===== src/rtl/bin_to_bcd2_pkg.sv =====
// Shared types and constants for the 2-digit binary-to-BCD converter.
package bin_to_bcd2_pkg;
  typedef enum logic [1:0] {IDLE, SHIFT, DONE} state_t;

  localparam int MAX_VAL_DEF = 99;
  localparam int BIN_W       = 7;
  localparam int DIG_W       = 4;
  localparam int NUM_DIG     = 2;
  localparam int CNT_W       = 3;
  localparam int SR_W        = NUM_DIG * DIG_W + BIN_W;

  localparam logic [DIG_W-1:0] OVF_CODE = 4'hE;
  localparam logic [CNT_W-1:0] SHIFTS   = 3'd7;
endpackage


===== src/rtl/bcd_add3.sv =====
// Double-dabble digit correction: bump a digit >=5 by 3 so the next shift carries.
module bcd_add3
  import bin_to_bcd2_pkg::*;
(
  input  logic [DIG_W-1:0] digit,
  output logic [DIG_W-1:0] corrected
);
  assign corrected = (digit >= 4'd5) ? digit + 4'd3 : digit;
endmodule


===== src/rtl/bin_to_bcd2.sv =====
// Serial double-dabble converter: 7-bit binary to two BCD digits for a 7-seg driver.
module bin_to_bcd2
  import bin_to_bcd2_pkg::*;
#(
  parameter int MAX_VAL = MAX_VAL_DEF
) (
  input  logic             clk,
  input  logic             rstN,
  input  logic             start,
  input  logic [BIN_W-1:0] binIn,
  output logic             busy,
  output logic             done,
  output logic [DIG_W-1:0] hex1,
  output logic [DIG_W-1:0] hex0,
  output logic             ovf
);
  localparam logic [BIN_W-1:0] MAX_V = BIN_W'(MAX_VAL);

  state_t                              state;
  logic [CNT_W-1:0]                    cnt;
  logic [BIN_W-1:0]                    sr;
  logic [NUM_DIG-1:0][DIG_W-1:0]       bcd;
  logic [NUM_DIG-1:0][DIG_W-1:0]       corr;
  logic [SR_W-1:0]                     cat;
  logic [SR_W-1:0]                     sh;

  for (genvar g = 0; g < NUM_DIG; g++) begin : g_dig
    bcd_add3 u_add3 (.digit(bcd[g]), .corrected(corr[g]));
  end

  assign cat = {corr, sr};
  assign sh  = {cat[SR_W-2:0], 1'b0};

  always_ff @(posedge clk or negedge rstN) begin
    if (!rstN) begin
      state <= IDLE;
      busy  <= 1'b0;
      done  <= 1'b0;
      hex1  <= '0;
      hex0  <= '0;
      ovf   <= 1'b0;
      cnt   <= '0;
      sr    <= '0;
      bcd   <= '0;
    end else begin
      case (state)
        IDLE: begin
          if (start) begin
            if (binIn > MAX_V) begin
              state <= DONE;
              done  <= 1'b1;
              hex1  <= OVF_CODE;
              hex0  <= OVF_CODE;
              ovf   <= 1'b1;
            end else begin
              state <= SHIFT;
              busy  <= 1'b1;
              sr    <= binIn;
              bcd   <= '0;
              cnt   <= SHIFTS;
            end
          end
        end
        SHIFT: begin
          bcd <= sh[SR_W-1 -: NUM_DIG*DIG_W];
          sr  <= sh[BIN_W-1:0];
          cnt <= cnt - 1'b1;
          // Last shift lands the digits straight on the outputs.
          if (cnt == 3'd1) begin
            state <= DONE;
            busy  <= 1'b0;
            done  <= 1'b1;
            hex1  <= sh[SR_W-1 -: DIG_W];
            hex0  <= sh[SR_W-1-DIG_W -: DIG_W];
            ovf   <= 1'b0;
          end
        end
        DONE: begin
          state <= IDLE;
          done  <= 1'b0;
        end
        default: begin
          state <= IDLE;
          busy  <= 1'b0;
          done  <= 1'b0;
        end
      endcase
    end
  end
endmodule


===== config.mk =====
export PLATFORM = ihp-sg13g2
export DESIGN_NAME = bin_to_bcd2
export DESIGN_NICKNAME = d
export VERILOG_FILES = /design/src/rtl/bin_to_bcd2_pkg.sv /design/src/rtl/bcd_add3.sv /design/src/rtl/bin_to_bcd2.sv
export SDC_FILE = /design/constraint.sdc
export NUM_CORES = 1
export LEC_CHECK = 0
export BUFFER_PORTS_ARGS = -buffer_cell sg13g2_buf_2
export CORE_MARGIN = 18
export CORE_UTILIZATION = 54
export DETAILED_ROUTE_END_ITERATION = 8
export PLACE_DENSITY = 0.84
export SYNTH_ARGS = -nofsm -noshare
export SYNTH_HDL_FRONTEND = slang
export SYNTH_SLANG_ARGS = --single-unit

===== constraint.sdc =====
create_clock -name clk -period 1.21 [get_ports clk]
set_input_delay 0 -clock clk [delete_from_list [all_inputs] [get_ports clk]]
set_output_delay 0 -clock clk [all_outputs]
set_load 0.1 [all_outputs]

==> results of run 1 <==
==> power by group through the flow <==
stage / Combinational [mW] / Clock (mW) / Sequential (mW)
floorplan: 0.782 / 0 / 2.65
global placement: 1.62 / 0 / 2.15
detailed placement: 1.64 / 0 / 2.18
CTS: 1.66 / 0.514 / 2.17
global route: 1.80 / 0.565 / 2.20
finish: 1.66 / 0.499 / 2.17
==> cells in the mapped netlist <==
| master | instances |
|---|---|
| dfrbpq_1 | 31 |
| o21ai_1 | 31 |
| inv_1 | 20 |
| nor2_1 | 15 |
| a22oi_1 | 13 |
| nand2_1 | 10 |
| a21oi_1 | 8 |
| a21o_1 | 6 |
| and2_1 | 6 |
| nor3_1 | 6 |
| nand2b_1 | 5 |
| nand3_1 | 3 |
| or2_1 | 3 |
| buf_1 | 2 |
| buf_4 | 2 |
| mux2_1 | 2 |
| nor2b_1 | 2 |
| nor4_1 | 2 |
| a21o_2 | 1 |
| a21oi_2 | 1 |
| a221oi_1 | 1 |
| and4_1 | 1 |
| dlygate4sd1_1 | 1 |
| inv_2 | 1 |
| nand2_2 | 1 |
| nand4_1 | 1 |
| nor2b_2 | 1 |
| nor3_2 | 1 |
| or3_1 | 1 |
| or4_1 | 1 |
| xnor2_1 | 1 |
==> registers in the layout (all words and copies together) (netlist names) <==
| register | cells |
|---|---|
| bcd | 8 |
| busy | 1 |
| cnt | 3 |
| done | 1 |
| hex0 | 4 |
| hex1 | 4 |
| ovf | 1 |
| sr | 7 |
| state | 2 |
==> routing by layer <==
metal   global-route usage  up-vias  routed length [um]
Metal1                   -      726                   -
Metal2              0.1597      631                2434
Metal3             0.09893       50                2288
Metal4            0.003638        2                 289
Metal5                   0        -                   3
==> stage by stage <==
| step | cell area [um2] | instances | setup WS [ns] | util | hold slack (ns) |
|---|---|---|---|---|---|
| after floorplan | 2881 | 180 | 0.3098 | - | 0.09701 |
| after detailed placement | 3099 | 208 | 0.2018 | 0.5953 | 0.2189 |
| after global routing | 3251 | 219 | 0.07435 | 0.6246 | 0.005158 |
| final | 3251 | 219 | 0.1663 | 0.6246 | 0.01411 |
| after CTS | 3251 | 219 | 0.1841 | 0.6246 | 0.003762 |
| after global placement | 3099 | 208 | 0.2238 | 0.5953 | 0.2188 |
==> worst max path at each step <==
stage | start | end | slack (ns) | cells past startpoint
floorplan | state[0] | hex0[0] | 0.31 | 6
global route | state[1] | sr[0] | 0.07 | 4
global placement | state[1] | sr[0] | 0.22 | 4
detailed placement | state[1] | sr[0] | 0.20 | 4
finish | state[1] | sr[0] | 0.17 | 4
CTS | state[1] | sr[0] | 0.18 | 4
==> worst min-delay path: stages <==
cell and delay (ns):
buf_2 0.06, a22oi_1 0.06, o21ai_1 0.07
==> layout make-up <==
cell class	instances	area [um2]
Multi-Input combinational cell	123	1188
Clock inverter	1	5.443
Inverter	21	116.1
Clock buffer	9	130.6
Fill cell	274	1954
Sequential cell	31	1519
Timing Repair Buffer	34	292.1
==> cells by family after synthesis <==
logic type / Yosys count
AO/OA/AOI/OAI: 61
multiplexers: 2
AND/OR/NAND/NOR: 59
buffers and inverters: 26
flip-flops: 31
XOR/XNOR: 1
==> results.toml, run 1 <==
[status]
status = "finished clean"

[clock_network]
clk_pin_slew_ns = 0.04
clk_latency_ns = 0.21
htree_levels = 3
clk_path_buf_depth = 2
post_cts_resized = 0
cts_tree = "done"
cts-root-buf = "buf_4"
cts_sinks = 31
postCtsSetupBuffers = 0
cts_buffers = 9
postCtsHoldBufs = 1

[synthesis]
syn_area_um2 = 2881
yosys_warnings = 1
synthMuxAreaShare = 0.01260
syn_avg_cell_area_um2 = 16.01
synth_comb_area_leader = "compound AO/OA/AOI/OAI gates"
synth_seq_cells = 31
ys_types = 31
yosys.area.top_type_share = 0.5272
synth_xor_area_frac = 0.005039
synth_nets = 190
synthTopCellsByArea = "dfrbpq_1 53%, o21ai_1 9.8%, a22oi_1 4.9%, inv_1 3.8%, nor2_1 3.8%"
yosys.area_share.simple = 0.1814
postSynthCellCount = 180
ys_seq_area_frac = 0.5272
synth_compound_area_frac = 0.2133
synth_top_area_cell = "dfrbpq_1"

[power_and_ir_drop]
ir_worst_vdd_uv = 10460
p_clk_frac = 0.116
total_power_mw = 4.321
p_sw_mw = 1.588
p_sw_frac = 0.3674
total_leakage_power_nw = 137.3
power_frac_comb = 0.383
power_density_nw_per_um2 = 1329
seqPwrFrac = 0.501
internal_power_mw = 2.733

[cells_and_area]
drive_gt1_frac = 0.1598
num-nets-final = 230
antenna-diode-count = 0
syn_to_final_growth_pct = 12.85
layout.cells.most_common_list = "31 x o21ai_1, 31 x dfrbpq_1, 21 x inv_1, 20 x buf_2, 15 x nor2_1"

[die]
die-area_um2 = 11890
core-area_um2 = 5206
initial_core_util = 0.5535
rows = 19
io_pins = 21
n_tap_cell = 0
die_y_um = 109.0
die_w_um = 109.0

[critical_path]
critPathMaxStageDelay_ns = 0.25
rrSetupSlack_ns = 0.17
cp.required_ns = 1.29
path_buf_inv = 0
end_kind = "flip-flop"
worstPathArrival_ns = 1.12
reg2reg_depth = 4
worst_path_max_delay_cell = "dfrbpq_1"
reg2reg_from = "state[1]"
crit_type = "reg2reg"
crit_chain = "nand2b_1 > a21oi_1 > a22oi_1 > o21ai_1"
critPathMaxFanout = 8
rr_endpoint = "sr[0]"
start_kind = "flip-flop"
crit_family = "compound AO/OA/AOI/OAI gates"

[min_path]
hold_path_startpoint = "binIn[0]"
hold_path_class = "in2reg"
whs_endpoint = "sr[0]"
hold_depth = 3

[placed_design]
gp_congestion = 0.5005
io_buffers = 20
dp_hpwl_um = 3910

[sta]
worst_slew_pin_slew_ns = 0.3584
max_freq_mhz = 958.1
tns_ns = 0
timing.final.hold_violations = 0
fin_skew_ns = 0.004353
layout_min_cycle_time_ns = 1.044
drv_fanout = 0
setup_viol = 0
period_share = 0.8626
relSlewSlack = 0.8570
rsz0062_at_grt = "no"
drv_slew = 0

[grt]
grt_pass1_vias = 1429
grt_pass1_wl_um = 8452
track_usage = 0.06339
grt-ovfl-total = 0
grt_max_degree = 9
antenna_found_initial = 0

[drt]
drt_iter0_markers = 82
vias = 1409
routed_wirelength_um = 5014
viasPerCell = 6.434
ant_nets = 0
first_pass_iters = 5
drc = 0
drt-wirelength-per-cell_um = 22.89

[job]
max_cap_violations = 0
Note: power is estimated with default switching activity, not from simulation.
==> run 2, diff against run 1 <==
Settings changed: CORE_UTILIZATION 54 to 46, PLACE_DENSITY 0.84 to 0.74.
==> results.toml, run 2 (same netlist as run 1, synthesis figures left out) <==
[sta]
timing.final.hold_violations = 0
drv_slew = 0
period_share = 0.9415
drv_fanout = 0
max_freq_mhz = 877.8
fin_skew_ns = 0.004589
layout_min_cycle_time_ns = 1.139
rsz0062_at_grt = "no"
setup_viol = 0
relSlewSlack = 0.8623
holdWs_ns = 0.01473
worst_slew_pin_slew_ns = 0.3452
tns_ns = 0

[drt]
wl_metal4_um = 161
first_pass_iters = 4
wl_metal3_um = 2374
ant_nets = 0
drt_iter0_markers = 80
vias = 1388
top_layer_used = "Metal4"
drt-wirelength-per-cell_um = 22.97
routed_wirelength_um = 5123
viasPerCell = 6.224
wl_metal2_um = 2587
drc = 0

[critical_path]
cp.required_ns = 1.28
crit_family = "compound AO/OA/AOI/OAI gates"
worstPathArrival_ns = 1.21
crit_chain = "dlygate4sd3_1 > buf_2 > nor3_1 > o21ai_1 > a21o_2 > a221oi_1"
start_kind = "input pin"
critPathMaxStageDelay_ns = 0.36
crit_type = "in2reg"
path_buf_inv = 2
worst_path_max_delay_cell = "dlygate4sd3_1"
end_kind = "flip-flop"
critPathMaxFanout = 6

[clock_network]
htree_levels = 3
post_cts_resized = 0
clk_path_buf_depth = 2
cts_sinks = 31
clk_pin_slew_ns = 0.04
cts_tree = "done"
cts-root-buf = "buf_4"
clk_latency_ns = 0.22
cts_buffers = 9

[grt]
antenna_found_initial = 0
grt_pass1_wl_um = 8452
grt-ovfl-total = 0
grt_max_degree = 9
track_usage = 0.05924
grt_pass1_vias = 1411

[die]
n_tap_cell = 0
die_w_um = 115.1
core-area_um2 = 5951
die_y_um = 115.1
io_pins = 21
initial_core_util = 0.4841
rows = 20
die-area_um2 = 13260

[min_path]
hold_path_class = "in2reg"

[job]
max_cap_violations = 0

[cells_and_area]
drive_gt1_frac = 0.1614
reg.largest.list = "bcd (8), sr (7)"
postLayoutCellArea_um2 = 3297
syn_to_final_growth_pct = 14.42
antenna-diode-count = 0
layout.cells.most_common_list = "31 x o21ai_1, 31 x dfrbpq_1, 21 x inv_1, 20 x buf_2"
num-nets-final = 234
largest_reg_flops = 8
final-instance-count-excl-fill = 223
regMostFlops = "bcd"

[placed_design]
gp_congestion = 0.4982
dp_hpwl_um = 3897
placed_area_um2 = 3114
dp.cells = 210
io_buffers = 20

[power_and_ir_drop]
ir_worst_vdd_uv = 16180
total_power_mw = 4.338
total_leakage_power_nw = 177.8
power_density_nw_per_um2 = 1316

[status]
status = "finished clean"
==> run 2: changes by cell type in the layout (fill, tap and decap cells not counted) <==
| cell | previous run | this run |
|---|---|---|
| dlygate4sd3_1 | 1 | 2 |
| buf_4 | 9 | 10 |
| buf_1 | 13 | 15 |
==> run 2: area by class of cell <==
type / count / area (um2)
Clock buffer: 9 / 130.6
Inverter: 21 / 116.1
Fill cell: 359 / 2654
Sequential cell: 31 / 1519
Multi-Input combinational cell: 123 / 1188
Timing Repair Buffer: 38 / 337.5
Clock inverter: 1 / 5.443
==> run 2: metal layers <==
| metal | track usage | up-vias |
|---|---|---|
| Metal1 | - | 733 |
| Metal2 | 0.1455 | 622 |
| Metal3 | 0.09702 | 33 |
| Metal4 | 0 | 0 |
| Metal5 | 0 | - |
==> run 2: worst min-delay path, stage by stage <==
cell	delay, ns
buf_2	0.06
a22oi_1	0.07
o21ai_1	0.07
==> run 2: final timing paths <==
check | start | end | slack [ns] | depth (start not counted)
max in group asynchronous | rstN | sr[5] | 0.89 | 2
worst max register to register | state[1] | sr[0] | 0.18 | 4
worst min-delay path | binIn[0] | sr[0] | 0.01 | 3
worst min register to register | hex0[2] | hex0[2] | 0.29 | 2
min in group asynchronous | rstN | sr[4] | 0.02 | 1
worst max-delay path | binIn[4] | sr[1] | 0.07 | 6
==> run 2: metrics by stage <==
stage / util / setup WS, ns
3_5_place_dp: 0.5232 / 0.1751
4_1_cts: 0.5515 / 0.03658
2_1_floorplan: - / 0.3098
5_1_grt: 0.5540 / 0.02640
3_3_place_gp: 0.5232 / 0.2115
6_report: 0.5540 / 0.07077
==> run 2: report_power, final <==
group / switching [mW] / internal [mW] / total (mW)
Sequential: 0.213 / 1.95 / 2.17
Clock: 0.240 / 0.274 / 0.514
Combinational: 1.14 / 0.515 / 1.66
Total: 1.60 / 2.74 / 4.34
==> run 2: timing repair <==
action                                 4_1_cts  5_1_grt
setup buffers                                0        1
setup endpoints to repair                    0        5
hold buffers                                 2        0
endpoints found under the hold margin        2        0
==> run 3, diff against run 2 <==
Settings changed: CORE_UTILIZATION 46 to 50, PLACE_DENSITY 0.74 to 0.79.
==> results.toml, run 3 (same netlist as run 1, synthesis figures left out) <==
[die]
core-area_um2 = 5412
initial_core_util = 0.5323
io_pins = 21
die_y_um = 111.9
n_tap_cell = 0
rows = 19
die_w_um = 111.9
die-area_um2 = 12520

[grt]
grt.busiest_layer = "Metal2"
track_usage = 0.06441
antenna_found_initial = 0
use_metal3 = 0.09913
grt_max_degree = 9
grt_pass1_wl_um = 8848
grt-ovfl-total = 0
gr-usage-metal2 = 0.1636
metal4_usage = 0.003482
grt_pass1_vias = 1467

[placed_design]
gp_congestion = 0.5100
io_buffers = 20
placed_area_um2 = 3106
dp_hpwl_um = 4179

[job]
max_cap_violations = 0

[clock_network]
clk_pin_slew_ns = 0.04
cts_tree = "done"
clk_path_buf_depth = 2
cts_buffers = 9
clk_latency_ns = 0.21
htree_levels = 3
cts_sinks = 31
cts-root-buf = "buf_4"
postCtsSetupBuffers = 0

[critical_path]
critPathLaunch = "state[1]"
end_kind = "flip-flop"
crit_type = "reg2reg"
crit_chain = "nand2b_1 > nor3_2 > buf_1 > nor2_1 > a22oi_1"
start_kind = "flip-flop"
critPathMaxFanout = 8
cp.required_ns = 1.29
reg2reg_from = "state[1]"
worst_path_max_delay_cell = "dfrbpq_1"
worstPathArrival_ns = 1.15
critPathMaxStageDelay_ns = 0.25

[cells_and_area]
drive_gt1_frac = 0.1591
syn_to_final_growth_pct = 13.10
postLayoutCellArea_um2 = 3259
layout.cells.most_common_list = "31 x o21ai_1, 31 x dfrbpq_1, 21 x inv_1, 20 x buf_2, 15 x nor2_1"
num-nets-final = 231
largest_reg_flops = 8
antenna-diode-count = 0
reg.largest.list = "bcd (8), sr (7)"
regMostFlops = "bcd"

[sta]
drv_fanout = 0
fin_skew_ns = 0.004992
drv_slew = 0
period_share = 0.8826
setup_viol = 0
max_freq_mhz = 936.4
relSlewSlack = 0.8613
worst_slew_pin_slew_ns = 0.3479
tns_ns = 0
timing.final.hold_violations = 0
layout_min_cycle_time_ns = 1.068
rsz0062_at_grt = "no"

[status]
status = "finished clean"

[power_and_ir_drop]
p_sw_mw = 1.620
ir_worst_vdd_uv = 6988
power_density_nw_per_um2 = 1335
internal_power_mw = 2.730
power_frac_comb = 0.384
total_leakage_power_nw = 149.3
p_sw_frac = 0.3724
p_clk_frac = 0.117
seqPwrFrac = 0.498

[drt]
drt_iter0_markers = 79
drt-wirelength-per-cell_um = 24.33
routed_wirelength_um = 5353
ant_nets = 0
drc = 0
first_pass_iters = 4
viasPerCell = 6.764
vias = 1488

[min_path]
hold_path_class = "in2reg"
hold_path_startpoint = "binIn[0]"
run 3: changes by cell type in the layout (fill, tap and decap cells not counted), sizes merged:
| cell | before | now |
|---|---|---|
| dlygate4sd3 | 2 | 1 |
| buf | 45 | 43 |
run 3: metal layers:
layer	wire, um	up-vias	part of all wire
Metal3	2427	66	0.45
Metal2	2627	685	0.49
Metal5	3	-	0.00056
Metal1	-	735	-
Metal4	294	2	0.055
run 3: final cells by class:
type                            count  area [um2]
Clock buffer                        9       130.6
Clock inverter                      1       5.443
Fill cell                         301        2154
Inverter                           21       116.1
Multi-Input combinational cell    123        1188
Sequential cell                    31        1519
Timing Repair Buffer               35       299.4
run 3: path summary, 6_finish.rpt:
path / slack [ns] / cells after the start / endpoint
setup / recovery: 0.14 / 5 / hex1[2]
hold / removal: 0.003 / 3 / sr[0]
setup reg to reg: 0.14 / 5 / hex1[2]
hold reg to reg: 0.30 / 2 / sr[5]
max in group asynchronous: 0.89 / 2 / hex1[2]
min in group asynchronous: 0.03 / 1 / sr[1]
run 3: metrics by stage:
step | hold WS [ns] | total power, mW | cells | setup WS, ns | util
2_1_floorplan | 0.09701 | 3.435 | 180 | 0.3098 | -
3_3_place_gp | 0.2140 | 3.785 | 209 | 0.2009 | 0.5739
3_5_place_dp | 0.2199 | 3.849 | 209 | 0.1759 | 0.5739
4_1_cts | 0.003831 | 4.360 | 220 | 0.1596 | 0.6021
5_1_grt | 0.007598 | 4.588 | 220 | 0.03270 | 0.6021
6_report | 0.003162 | 4.351 | 220 | 0.1421 | 0.6021
run 3: worst max-delay path, delay by kind of cell (launching register included):
family | cells | cell delay, ns
compound gates | 1 | 0.08
flops | 1 | 0.25
buf+inv | 1 | 0.19
simple gates | 3 | 0.42
run 3: timing repair:
item | in CTS | in global routing
hold buffers | 1 | 0
resized for setup | 0 | 0
endpoints found under the hold margin | 1 | 0
run 3: power by group through the flow:
stage / Sequential, mW / Combinational [mW] / Clock, mW
2_1_floorplan: 2.65 / 0.782 / 0
3_3_place_gp: 2.16 / 1.63 / 0
3_5_place_dp: 2.18 / 1.67 / 0
4_1_cts: 2.17 / 1.68 / 0.517
5_1_grt: 2.21 / 1.82 / 0.561
6_report: 2.17 / 1.67 / 0.511
